<file path="src/rtl/cache_ctrl.sv">
// cache_ctrl: sequences one CPU load/store at a time through a registered-lookup
// cache and a handshaked backing memory. Read misses fill the cache; writes go
// to the cache first and then through to memory.
// Optional hit/miss statistics are built when CACHE_CTRL_STATS_EN is defined;
// otherwise hit_cnt and miss_cnt are tied to zero.
module cache_ctrl #(
  parameter int unsigned ADDR_WIDTH = 8,
  parameter int unsigned DATA_WIDTH = 8,
  parameter int unsigned STAT_WIDTH = 16
) (
  input  logic                  clk,
  input  logic                  rst,
  input  logic                  cpu_req,
  input  logic                  cpu_we,
  input  logic [ADDR_WIDTH-1:0] cpu_addr,
  input  logic [DATA_WIDTH-1:0] cpu_wdata,
  output logic [DATA_WIDTH-1:0] cpu_rdata,
  output logic                  cpu_busy,
  output logic                  cpu_done,
  output logic                  cache_we,
  output logic [ADDR_WIDTH-1:0] cache_addr,
  output logic [DATA_WIDTH-1:0] cache_wdata,
  input  logic [DATA_WIDTH-1:0] cache_rdata,
  input  logic                  cache_hit,
  output logic                  mem_req,
  output logic                  mem_we,
  output logic [ADDR_WIDTH-1:0] mem_addr,
  output logic [DATA_WIDTH-1:0] mem_wdata,
  input  logic [DATA_WIDTH-1:0] mem_rdata,
  input  logic                  mem_ack,
  output logic [STAT_WIDTH-1:0] hit_cnt,
  output logic [STAT_WIDTH-1:0] miss_cnt
);

  typedef enum logic [3:0] {
    IDLE,
    LOOKUP,
    CHECK,
    MEM_RD,
    CWRITE,
    FILL,
    SETTLE,
    MEM_WR,
    DONE
  } state_t;

  state_t                state_q, state_d;
  logic                  we_q, we_d;
  logic [ADDR_WIDTH-1:0] addr_q, addr_d;
  logic [DATA_WIDTH-1:0] wdata_q, wdata_d;
  logic [DATA_WIDTH-1:0] rdata_q, rdata_d;
  logic [DATA_WIDTH-1:0] cwdata_q, cwdata_d;

  // State and request/response registers
  always_ff @(posedge clk) begin
    if (rst) begin
      state_q  <= IDLE;
      we_q     <= 1'b0;
      addr_q   <= '0;
      wdata_q  <= '0;
      rdata_q  <= '0;
      cwdata_q <= '0;
    end else begin
      state_q  <= state_d;
      we_q     <= we_d;
      addr_q   <= addr_d;
      wdata_q  <= wdata_d;
      rdata_q  <= rdata_d;
      cwdata_q <= cwdata_d;
    end
  end

  // Next-state, data capture and state-decoded strobes
  always_comb begin
    state_d  = state_q;
    we_d     = we_q;
    addr_d   = addr_q;
    wdata_d  = wdata_q;
    rdata_d  = rdata_q;
    cwdata_d = cwdata_q;
    cpu_busy = 1'b1;
    cpu_done = 1'b0;
    cache_we = 1'b0;
    mem_req  = 1'b0;
    mem_we   = 1'b0;

    case (state_q)
      IDLE: begin
        cpu_busy = 1'b0;
        if (cpu_req) begin
          we_d    = cpu_we;
          addr_d  = cpu_addr;
          wdata_d = cpu_wdata;
          if (cpu_we) begin
            cwdata_d = cpu_wdata;
            state_d  = CWRITE;
          end else begin
            state_d  = LOOKUP;
          end
        end
      end
      LOOKUP: state_d = CHECK;
      CHECK: begin
        if (cache_hit) begin
          rdata_d = cache_rdata;
          state_d = DONE;
        end else begin
          state_d = MEM_RD;
        end
      end
      MEM_RD: begin
        mem_req = 1'b1;
        if (mem_ack) begin
          rdata_d  = mem_rdata;
          cwdata_d = mem_rdata;
          state_d  = FILL;
        end
      end
      CWRITE: begin
        cache_we = 1'b1;
        state_d  = SETTLE;
      end
      FILL: begin
        cache_we = 1'b1;
        state_d  = SETTLE;
      end
      SETTLE: state_d = we_q ? MEM_WR : DONE;
      MEM_WR: begin
        mem_req = 1'b1;
        mem_we  = 1'b1;
        if (mem_ack) state_d = DONE;
      end
      DONE: begin
        cpu_done = 1'b1;
        state_d  = IDLE;
      end
      default: state_d = IDLE;
    endcase
  end

  assign cpu_rdata   = rdata_q;
  assign cache_addr  = addr_q;
  assign cache_wdata = cwdata_q;
  assign mem_addr    = addr_q;
  assign mem_wdata   = wdata_q;

`ifdef CACHE_CTRL_STATS_EN
  localparam logic [STAT_WIDTH-1:0] STAT_ONE = 1;

  logic [STAT_WIDTH-1:0] hit_cnt_q, hit_cnt_d;
  logic [STAT_WIDTH-1:0] miss_cnt_q, miss_cnt_d;

  // Saturating read hit/miss counts, updated on the lookup-result cycle
  always_comb begin
    hit_cnt_d  = hit_cnt_q;
    miss_cnt_d = miss_cnt_q;
    if (state_q == CHECK) begin
      if (cache_hit) begin
        if (hit_cnt_q != '1) hit_cnt_d = hit_cnt_q + STAT_ONE;
      end else begin
        if (miss_cnt_q != '1) miss_cnt_d = miss_cnt_q + STAT_ONE;
      end
    end
  end

  // Statistics registers
  always_ff @(posedge clk) begin
    if (rst) begin
      hit_cnt_q  <= '0;
      miss_cnt_q <= '0;
    end else begin
      hit_cnt_q  <= hit_cnt_d;
      miss_cnt_q <= miss_cnt_d;
    end
  end

  assign hit_cnt  = hit_cnt_q;
  assign miss_cnt = miss_cnt_q;
`else
  assign hit_cnt  = '0;
  assign miss_cnt = '0;
`endif

endmodule
</file>
<file path="config.mk">
export PLATFORM = asap7
export DESIGN_NAME = cache_ctrl
export DESIGN_NICKNAME = d
export VERILOG_FILES = /design/src/rtl/cache_ctrl.sv
export SDC_FILE = /design/constraint.sdc
export NUM_CORES = 1
export LEC_CHECK = 0
export BUFFER_PORTS_ARGS = -buffer_cell BUFx2_ASAP7_75t_R
export CORE_UTILIZATION = 45
export CORNER = BC
export DETAILED_ROUTE_END_ITERATION = 12
export PLACE_DENSITY = 0.78
export SYNTH_ARGS = -nofsm -noshare
export SYNTH_HDL_FRONTEND = slang
export SYNTH_SLANG_ARGS = --single-unit
</file>
<file path="constraint.sdc">
# times in ps, capacitances in fF
create_clock -name clk -period 189 [get_ports clk]
set_input_delay 37.8 -clock clk [delete_from_list [all_inputs] [get_ports clk]]
set_output_delay 37.8 -clock clk [all_outputs]
set_load 2 [all_outputs]
</file>
==> results of run 1 <==
-- path summary, 6_finish.rpt --
path	to	cells past startpoint
setup reg to reg	cache_wdata[7]	5
hold reg to reg	state_q[3]	2
setup / recovery	cpu_busy	5
hold / removal	cache_addr[7]	2
-- sequential cells by signal (all words and copies together) (netlist names) --
| signal | flops |
|---|---|
| cache_addr | 8 |
| cache_wdata | 8 |
| cpu_rdata | 8 |
| mem_wdata | 8 |
| state_q | 4 |
| we_q | 1 |
-- layout make-up --
type | instances | area [um2] | area share
well taps | 60 | 1.75 | 0.0452
tie cells | 32 | 1.40 | 0.0362
flip-flops and latches | 37 | 10.8 | 0.280
clock buffers | 6 | 0.598 | 0.0154
multi-input cells | 128 | 13.5 | 0.348
inverters | 43 | 1.94 | 0.0501
clock inverters | 2 | 0.146 | 0.00377
repair buffers | 106 | 8.57 | 0.221
-- metrics by stage --
stage,util,setup WS [ps],TNS (ps)
after floorplan,-,20.8,0
after global placement,0.548,14.1,0
after CTS,0.585,-8.27,-19.8
final,0.586,-10.0,-17.9
after global routing,0.586,-15.1,-33.8
after detailed placement,0.548,10.8,0
-- power by group --
| part | internal [mW] | switching [mW] |
|---|---|---|
| clock network | 0.0776 | 0.106 |
| registers | 0.494 | 0.0480 |
| logic | 0.609 | 0.559 |
| total | 1.18 | 0.714 |
-- logic make-up (layout without fill, tap and decap cells) --
kind of cell | Yosys count | in the layout | synth area share
compound gates | 95 | 95 | 0.326
buf+inv | 100 | 157 | 0.208
flops | 37 | 37 | 0.354
other cells | 1 | 32 | 0.00144
simple gates | 33 | 33 | 0.111
-- worst max-delay path: cells and delay by family, from the launching register on --
family                 cells  cell delay, ps
buffers and inverters      4              48
DFF                        1              45
and+or+nand+nor            1              27
-- layer usage --
metal	vias up	wire (um)
M7	-	0
M6	0	0
M3	209	348
M5	0	59
M4	74	87
M1	1009	-
M2	1242	244
-- Yosys cell counts --
master,count
AND2x2,7
OR4x2,1
TIELOx1,1
NAND2x1,2
OA221x2,1
AO21x1,53
BUFx3,3
AND3x1,3
OA31x2,3
AOI21x1,1
NOR2x2,1
OA21x2,2
INVx3,1
OR3x1,2
DFFHQNx1,37
BUFx6f,3
NAND2x2,3
INVx1,42
AND4x1,11
OA211x2,34
OR2x2,1
BUFx2,51
AO32x1,1
AND5x1,2
-- cell usage in the layout, fill, tap and decap left out, drive strengths merged --
master / synthesis / layout
BUF: 57 / 112
AO21: 53 / 53
INV: 43 / 45
DFFHQN: 37 / 37
OA211: 34 / 34
TIELO: 1 / 32
AND4: 11 / 11
AND2: 7 / 7
NAND2: 5 / 5
OA31: 3 / 3
AND3: 3 / 3
OR3: 2 / 2
AND5: 2 / 2
OA21: 2 / 2
NOR2: 1 / 1
AO32: 1 / 1
OR2: 1 / 1
OR4: 1 / 1
OA221: 1 / 1
AOI21: 1 / 1
-- what timing repair did --
item | CTS | global route
cloned | 1 | 0
setup buffers | 12 | 1
hold endpoints to repair | 0 | 0
resized for setup | 17 | 4
setup endpoints to repair | 5 | 5
pin swaps | 2 | 1
==> results.ini, run 1 <==
[timing]
slew_headroom = 0.832
setup_violations = 3
finalHoldViolCount = 0
setup_ws_ps = -10.0
rsz0062_at_grt = yes
min_period_ps = 199
slew_violations = 0
holdWs_ps = 16.4
max_freq_mhz = 5020
worst_slew_pin_slew_ps = 53.9
skew_ps = 3.18
finalCritPeriodShare = 1.05

[global_routing]
grt_pass1_wl_um = 1120
grt_use_m2 = 0.170
track_usage = 0.0867
gr-total-overflow = 0
grt_max_degree = 29
m3_usage = 0.174
grt_pass1_vias = 2463
m4_usage = 0.0373
top_usage_layer = M3

[detailed_routing]
wl_um = 740
ant_nets = 0
drt-pass1-iter-count = 3
drt_iter0_markers = 63
via_count = 2534
drcViolationCount = 0
via_per_inst = 6.12
avgRoutedWirePerCell_um = 1.79

[worst_setup_path]
crit_type = reg -> out
worstSetupStartpoint = state_q[0]
regToRegSetupSlack_ps = 4
end_kind = primary output
cp.required_ps = 151
crit_top_cell = BUFx6f
worstSetupStartpointType = register
critPathMaxStageDelay_ps = 45
arrival_ps = 161
critPathSlowestCell = DFFHQNx1
path_max_fanout = 4
reg2reg_from = state_q[1]
crit_path_cell_trace = BUFx6f, AND4x1, BUFx6f, INVx2, BUFx3

[placed_design]
dpl_cell_area_um2 = 36.2
dp_hpwl_um = 556
gp_congestion = 0.552
dpl.cell_count = 393
io_buffers = 82

[clock_tree]
clk_pin_slew_worst_paths_ps = 27
cts_buffers = 5
clockBufferDepth = 2
cts_tree = done
clock_sinks = 37
cts-hold-fix-buffers = 0
cts_max_level = 2
root_buffer = BUFx2
clk_latency_ps = 39

[layout]
finalInstanceArea_um2 = 38.7
n_antenna_cell = 0
drive_gt1_frac = 0.492
fin_nets = 391
area_growth_pct = 27.1
n_fill_cell = 386
stdcell_count = 414

[hold_path]
min_from = cpu_addr[7]
hold_path.class = in -> reg

[die]
die_h_um = 10.2
fp.dieW_um = 10.2
ios = 115
initial_core_util = 0.461
dieArea_um2 = 105
coreArea_um2 = 66.0
row_count = 30

[synth]
synth_top_area_frac = 0.354
synthTopCellsByArea = DFFHQNx1 35%, AO21x1 15%, OA211x2 13%
syn_inst = 266
avgSynthCellArea_um2 = 0.115
synth_cell_types = 24
yosys_warnings = 1
ys_ff_latch = 37
synth-seq-area-share = 0.354
synth_top_area_cell = DFFHQNx1
syn_area_um2 = 30.5

[status]
violations = setup timing
status = finished with violations

[pwr]
power.leakage_nw = 24.1
total_power_mw = 1.89
ir_drop_v = 0.00997
pwr_density_cell_nw_per_um2 = 48900

[job]
maxCapViolCount = 0

Power figures use the tool's default switching activity.
==> inputs of run 2 (changes only) <==
--- a/config.mk
+++ b/config.mk
@@ -5,11 +5,13 @@
 export SDC_FILE = /design/constraint.sdc
 export NUM_CORES = 1
 export LEC_CHECK = 0
+export ABC_CLOCK_PERIOD_IN_PS = 189
 export BUFFER_PORTS_ARGS = -buffer_cell BUFx2_ASAP7_75t_R
-export CORE_UTILIZATION = 45
+export CORE_UTILIZATION = 48
 export CORNER = BC
 export DETAILED_ROUTE_END_ITERATION = 12
-export PLACE_DENSITY = 0.78
+export PLACE_DENSITY = 0.82
+export SLEW_MARGIN = 20
 export SYNTH_ARGS = -nofsm -noshare
 export SYNTH_HDL_FRONTEND = slang
 export SYNTH_SLANG_ARGS = --single-unit
==> run 2 against run 1 <==
Clock skew decreased by 0.36 ps. Critical path type unchanged. The run still ends with setup timing unresolved. Critical path depth decreased by 1. Hold slack improved by 1.3 ps.
==> results.ini, run 2 (synthesis gave the netlist of run 1 again) <==
[clock_tree]
cts_max_level = 2  ; unchanged
cts_tree = done
clk_latency_ps = 38  ; about the same
cts_buffers = 5  ; unchanged
clockBufferDepth = 2  ; unchanged
clock_sinks = 37  ; unchanged
clk_pin_slew_worst_paths_ps = 24  ; -3 ps
root_buffer = BUFx2

[job]
maxCapViolCount = 0  ; unchanged

[global_routing]
gr-total-overflow = 0  ; unchanged
grt_pass1_wl_um = 1150  ; +2.7%
track_usage = 0.0893  ; +0.00268
grt_max_degree = 22  ; -24%
grt_pass1_vias = 2536  ; +3.0%

[die]
fp.dieW_um = 9.97  ; -2.6%
initial_core_util = 0.490  ; +0.0289
coreArea_um2 = 62.2  ; -5.9%
dieArea_um2 = 99.3  ; -5.1%
row_count = 29  ; -3.3%
ios = 115  ; unchanged
die_h_um = 9.97  ; -2.6%

[placed_design]
dp_hpwl_um = 565  ; +1.8%
dpl_cell_area_um2 = 36.3  ; +0.16%
io_buffers = 82  ; unchanged
gp_congestion = 0.566  ; +2.5%

[timing]
setup_violations = 3  ; unchanged
worst_slew_pin_slew_ps = 48.2  ; -5.65 ps
skew_ps = 2.83  ; -0.358 ps
setup_ws_ps = -2.04  ; +8.00 ps
min_period_ps = 191  ; -8.00 ps
finalCritPeriodShare = 1.01  ; -0.0423
finalHoldViolCount = 0  ; unchanged
slew_headroom = 0.849  ; +0.0176
rsz0062_at_grt = yes
slew_violations = 0  ; unchanged
max_freq_mhz = 5230  ; +4.2%

[pwr]
power.leakage_nw = 23.8  ; -0.89%
ir_drop_v = 0.00955  ; -4.2%
pwr_density_cell_nw_per_um2 = 48100  ; -1.8%
total_power_mw = 1.85  ; -2.3%

[layout]
area_growth_pct = 26.4
finalInstanceArea_um2 = 38.5  ; -0.53%
fin_nets = 396  ; +1.3%
drive_gt1_frac = 0.497  ; +0.00568
final_common_cell = BUFx2
n_fill_cell = 359  ; -7.0%
final_cell_mix = 86 x BUFx2, 52 x AO21x1, 40 x INVx1, 34 x OA211x2, 34 x DFFHQNx1
n_antenna_cell = 0  ; unchanged

[detailed_routing]
drt-pass1-iter-count = 4  ; +1
wl_um = 744  ; +0.54%
via_per_inst = 6.53  ; +6.7%
wl_m3_um = 351  ; +0.86%
drt_iter0_markers = 70  ; +11%
avgRoutedWirePerCell_um = 1.79  ; about the same
via_count = 2718  ; +7.3%
wirelength_m2_um = 239  ; -2.0%
drcViolationCount = 0  ; unchanged
routed-wl-m4_um = 90  ; +3.4%
ant_nets = 0  ; unchanged

[worst_setup_path]
crit_type = reg -> out
worstSetupStartpointType = register
path_max_fanout = 5  ; +1
arrival_ps = 153  ; -8 ps
end_kind = primary output
cp.required_ps = 151  ; about the same

[status]
violations = setup timing
status = finished with violations

[hold_path]
hold_path.class = in -> reg

run 2: changes by cell type in the layout (fill, tap and decap cells not counted), sizes merged:
cell  before  now
INV       45   43
BUF      112  118
run 2: stage by stage:
stage           util  setup slack (ps)  hold slack [ps]  std cells  TNS, ps
3_5_place_dp   0.583              4.37             60.4        393        0
3_3_place_gp   0.583              8.74             60.2        393        0
4_1_cts        0.616             -2.81             17.1        413    -4.29
5_1_grt        0.620             -5.62             15.0        416    -23.1
2_1_floorplan      -              20.8             48.9        297        0
6_report       0.620             -2.04             17.7        416    -4.36
run 2: power breakdown:
| part | internal, mW | switching [mW] | total [mW] |
|---|---|---|---|
| registers | 0.493 | 0.0454 | 0.539 |
| logic | 0.603 | 0.560 | 1.16 |
| clock network | 0.0552 | 0.0941 | 0.149 |
run 2: critical path, cell delays in order, from the launching register on:
cell	delay (ps)
DFFHQNx2	54
INVx2	11
BUFx6f	14
AND3x1	20
BUFx3	15
run 2: cell type report:
| type | count | area, um2 | area share |
|---|---|---|---|
| sequential | 37 | 10.8 | 0.281 |
| tap | 58 | 1.69 | 0.0439 |
| multi-input combinational | 128 | 13.3 | 0.346 |
| timing repair buffer | 111 | 8.78 | 0.228 |
| tie | 32 | 1.40 | 0.0363 |
| inverter | 43 | 1.94 | 0.0504 |
| clock buffer | 7 | 0.554 | 0.0144 |
run 2: timing repair:
action                                  4_1_cts  5_1_grt
endpoints found under the hold margin         0        0
cloned                                        1        1
pin swaps                                     1        3
gates resized for setup                      15        3
setup buffers                                13        5
hold buffers                                  0        0
endpoints found under the setup margin        5        5
run 2: routing by layer:
metal | GRT usage | share of wire | up-vias
M3 | 0.174 | 0.47 | 229
M1 | - | - | 1018
M5 | 0.0471 | 0.085 | 0
M7 | 0 | 0 | -
M4 | 0.0394 | 0.12 | 76
M6 | 0 | 0 | 0
M2 | 0.178 | 0.32 | 1395
run 2: worst paths after layout:
kind / start / endpoint / slack, ps / cells after the start
setup / recovery: state_q[2] / cache_we / -2 / 4
hold reg to reg: we_q / state_q[3] / 64 / 2
hold / removal: cpu_addr[2] / cache_addr[2] / 18 / 2
setup reg to reg: state_q[1] / cache_wdata[5] / 4 / 7
==> inputs of run 3 (changes only) <==
--- a/config.mk
+++ b/config.mk
@@ -5,12 +5,13 @@
 export SDC_FILE = /design/constraint.sdc
 export NUM_CORES = 1
 export LEC_CHECK = 0
-export ABC_CLOCK_PERIOD_IN_PS = 189
+export ABC_CLOCK_PERIOD_IN_PS = 170
 export BUFFER_PORTS_ARGS = -buffer_cell BUFx2_ASAP7_75t_R
-export CORE_UTILIZATION = 48
+export CORE_MARGIN = 2.5
+export CORE_UTILIZATION = 43
 export CORNER = BC
 export DETAILED_ROUTE_END_ITERATION = 12
-export PLACE_DENSITY = 0.82
+export PLACE_DENSITY = 0.78
 export SLEW_MARGIN = 20
 export SYNTH_ARGS = -nofsm -noshare
 export SYNTH_HDL_FRONTEND = slang
==> constraint.sdc (replaced) <==
# times in ps, capacitances in fF
create_clock -name clk -period 170 [get_ports clk]
set_input_delay 34 -clock clk [delete_from_list [all_inputs] [get_ports clk]]
set_output_delay 34 -clock clk [all_outputs]
set_load 2 [all_outputs]
==> run 3 against run 2 <==
The run still ends with setup timing unresolved. Final area up 3.7%. Non-clock buffer count down 3. Setup slack worse by 21 ps. First-iteration DRC count up 20%. Sequential share of layout area down 1.0 points. Flip-flop and latch count unchanged. Cell count up 1.4%. Clock skew up 0.75 ps. Clock power up 39%. Highest routed layer unchanged. Register-to-register slack worse by 20 ps.
==> results.ini, run 3 (synthesis gave the netlist of run 1 again) <==
[layout]
n_antenna_cell = 0  ; unchanged
fin_nets = 399  ; +0.76%
stdcell_count = 422  ; +1.4%
final_cell_mix = 83 x BUFx2, 53 x AO21x1, 40 x INVx1, 35 x DFFHQNx1, 34 x OA211x2
final_common_cell = BUFx2
drive_gt1_frac = 0.497  ; about the same
area_growth_pct = 31.1
n_fill_cell = 391  ; +8.9%

[worst_setup_path]
path_max_fanout = 4  ; -1
arrival_ps = 159  ; +6 ps
crit_top_cell = BUFx6f
critPathTopFamily = buffers and inverters
crit_path_cell_trace = BUFx6f, AND4x1, BUFx6f, INVx3, BUFx6f
end_kind = primary output
reg2reg_depth = 7  ; unchanged
critPathSlowestCell = DFFHQNx1
cp.depth = 5  ; +1
crit_type = reg -> out
cp.required_ps = 136  ; -15 ps
crit_buf_inv = 4  ; +1
critPathMaxStageDelay_ps = 43  ; -11 ps
worstSetupStartpointType = register

[status]
status = finished with violations
violations = setup timing

[pwr]
pwr_density_cell_nw_per_um2 = 55600  ; +16%
ir_drop_v = 0.0116  ; +22%
power.leakage_nw = 25.2  ; +5.5%
p_int_mw = 1.36  ; +18%
p_seq_frac = 0.267  ; -0.024
p_sw_mw = 0.855  ; +22%
total_power_mw = 2.22  ; +20%
p_clk_frac = 0.093  ; +0.012
pwr-share-comb = 0.640  ; +0.012
swShare = 0.385  ; +0.00764

[die]
dieArea_um2 = 180  ; +81%
coreArea_um2 = 67.8  ; +9.1%
fp.dieW_um = 13.4  ; +35%
row_count = 30  ; +3.4%
initial_core_util = 0.449  ; -0.0408
die_h_um = 13.4  ; +35%
ios = 115  ; unchanged

[clock_tree]
clk_latency_ps = 40  ; +2 ps
root_buffer = BUFx2
cts_max_level = 2  ; unchanged
cts_tree = done
cts-hold-fix-buffers = 0  ; unchanged
clockBufferDepth = 2  ; unchanged
clock_sinks = 37  ; unchanged
clk_pin_slew_worst_paths_ps = 27  ; +3 ps
cts_buffers = 5  ; unchanged

[detailed_routing]
drt-pass1-iter-count = 4  ; unchanged
avgRoutedWirePerCell_um = 2.31  ; +29%
wl_um = 973  ; +31%
via_count = 2701  ; -0.63%
drcViolationCount = 0  ; unchanged
ant_nets = 0  ; unchanged
via_per_inst = 6.40  ; -2.0%
drt_iter0_markers = 84  ; +20%

[global_routing]
grt_pass1_wl_um = 1310  ; +14%
gr-total-overflow = 0  ; unchanged
track_usage = 0.0586  ; -0.0308
grt_pass1_vias = 2395  ; -5.6%
grt_max_degree = 31  ; +41%

[timing]
min_period_ps = 193
slew_violations = 0  ; unchanged
skew_ps = 3.58  ; +0.752 ps
slew_headroom = 0.851  ; +0.00130
max_freq_mhz = 5180
rsz0062_at_grt = yes
finalCritPeriodShare = 1.13
finalHoldViolCount = 0  ; unchanged
worst_slew_pin_slew_ps = 47.8  ; -0.416 ps
setup_ws_ps = -22.9  ; -20.9 ps
setup_violations = 21  ; +18

[placed_design]
dpl.cell_count = 394  ; +0.25%
io_buffers = 82  ; unchanged
pre_cts_ws_ps = 1.43  ; -2.94 ps
gp_congestion = 0.557  ; -1.6%
dp_hpwl_um = 740  ; +31%

[job]
maxCapViolCount = 0  ; unchanged

[hold_path]
min_path_cells = 2  ; unchanged
hold_path.class = in -> reg

[run 3: path summary, 6_finish.rpt]
kind           startpoint        endpoint  slack, ps
max reg2reg    state_q[1]  cache_wdata[5]        -16
min reg2reg  mem_wdata[0]    mem_wdata[0]         66
max            state_q[1]        cpu_busy        -23
min           cpu_addr[3]   cache_addr[3]         12
[run 3: layout make-up]
class                           instances  area, um2  share of cell area
Clock buffer                            6      0.598              0.0150
Clock inverter                          2      0.146             0.00365
Inverter                               43       1.95              0.0489
Multi-Input combinational cell        134       14.3               0.358
Sequential cell                        37       10.8               0.271
Tap cell                               60       1.75              0.0438
Tie cell                               32       1.40              0.0351
Timing Repair Buffer                  108       8.98               0.225
[run 3: worst reg2reg max path, stage delays in order, from the launching register on]
cell and delay, ps:
DFFHQNx1 42, BUFx6f 17, BUFx3 13, BUFx6f 13, OR3x1 24, OA221x2 28
NAND2x2 20, OA211x2 23
[run 3: through the flow]
stage	cell area, um2	hold slack [ps]	utilization	setup TNS (ps)
floorplan	31.8	45.1	-	0
detailed placement	36.4	56.6	0.537	0
global route	39.9	9.07	0.589	-344
CTS	38.3	11.8	0.565	-176
finish	39.9	11.5	0.589	-220
global placement	36.4	56.5	0.537	0
[run 3: layer usage]
metal / vias up / wire length (um) / global-route usage
M6: 0 / 0 / 0
M1: 1039 / - / -
M7: - / 0 / 0
M3: 260 / 430 / 0.110
M4: 79 / 163 / 0.0431
M2: 1323 / 293 / 0.102
M5: 0 / 86 / 0.0343
[run 3: repair_timing]
item	CTS	global route
gates resized for setup	11	19
endpoints found under the hold margin	0	0
gates cloned	1	6
setup buffers	10	4
setup endpoints to repair	5	39
pin swaps	9	30
[run 3: power groups by stage]
stage	sequential, mW	clock (mW)	combinational [mW]
after CTS	0.591	0.203	1.30
final	0.591	0.207	1.42
after floorplan	0.603	0	0.956
after global routing	0.597	0.215	1.47
after detailed placement	0.606	0	1.19
after global placement	0.604	0	1.18
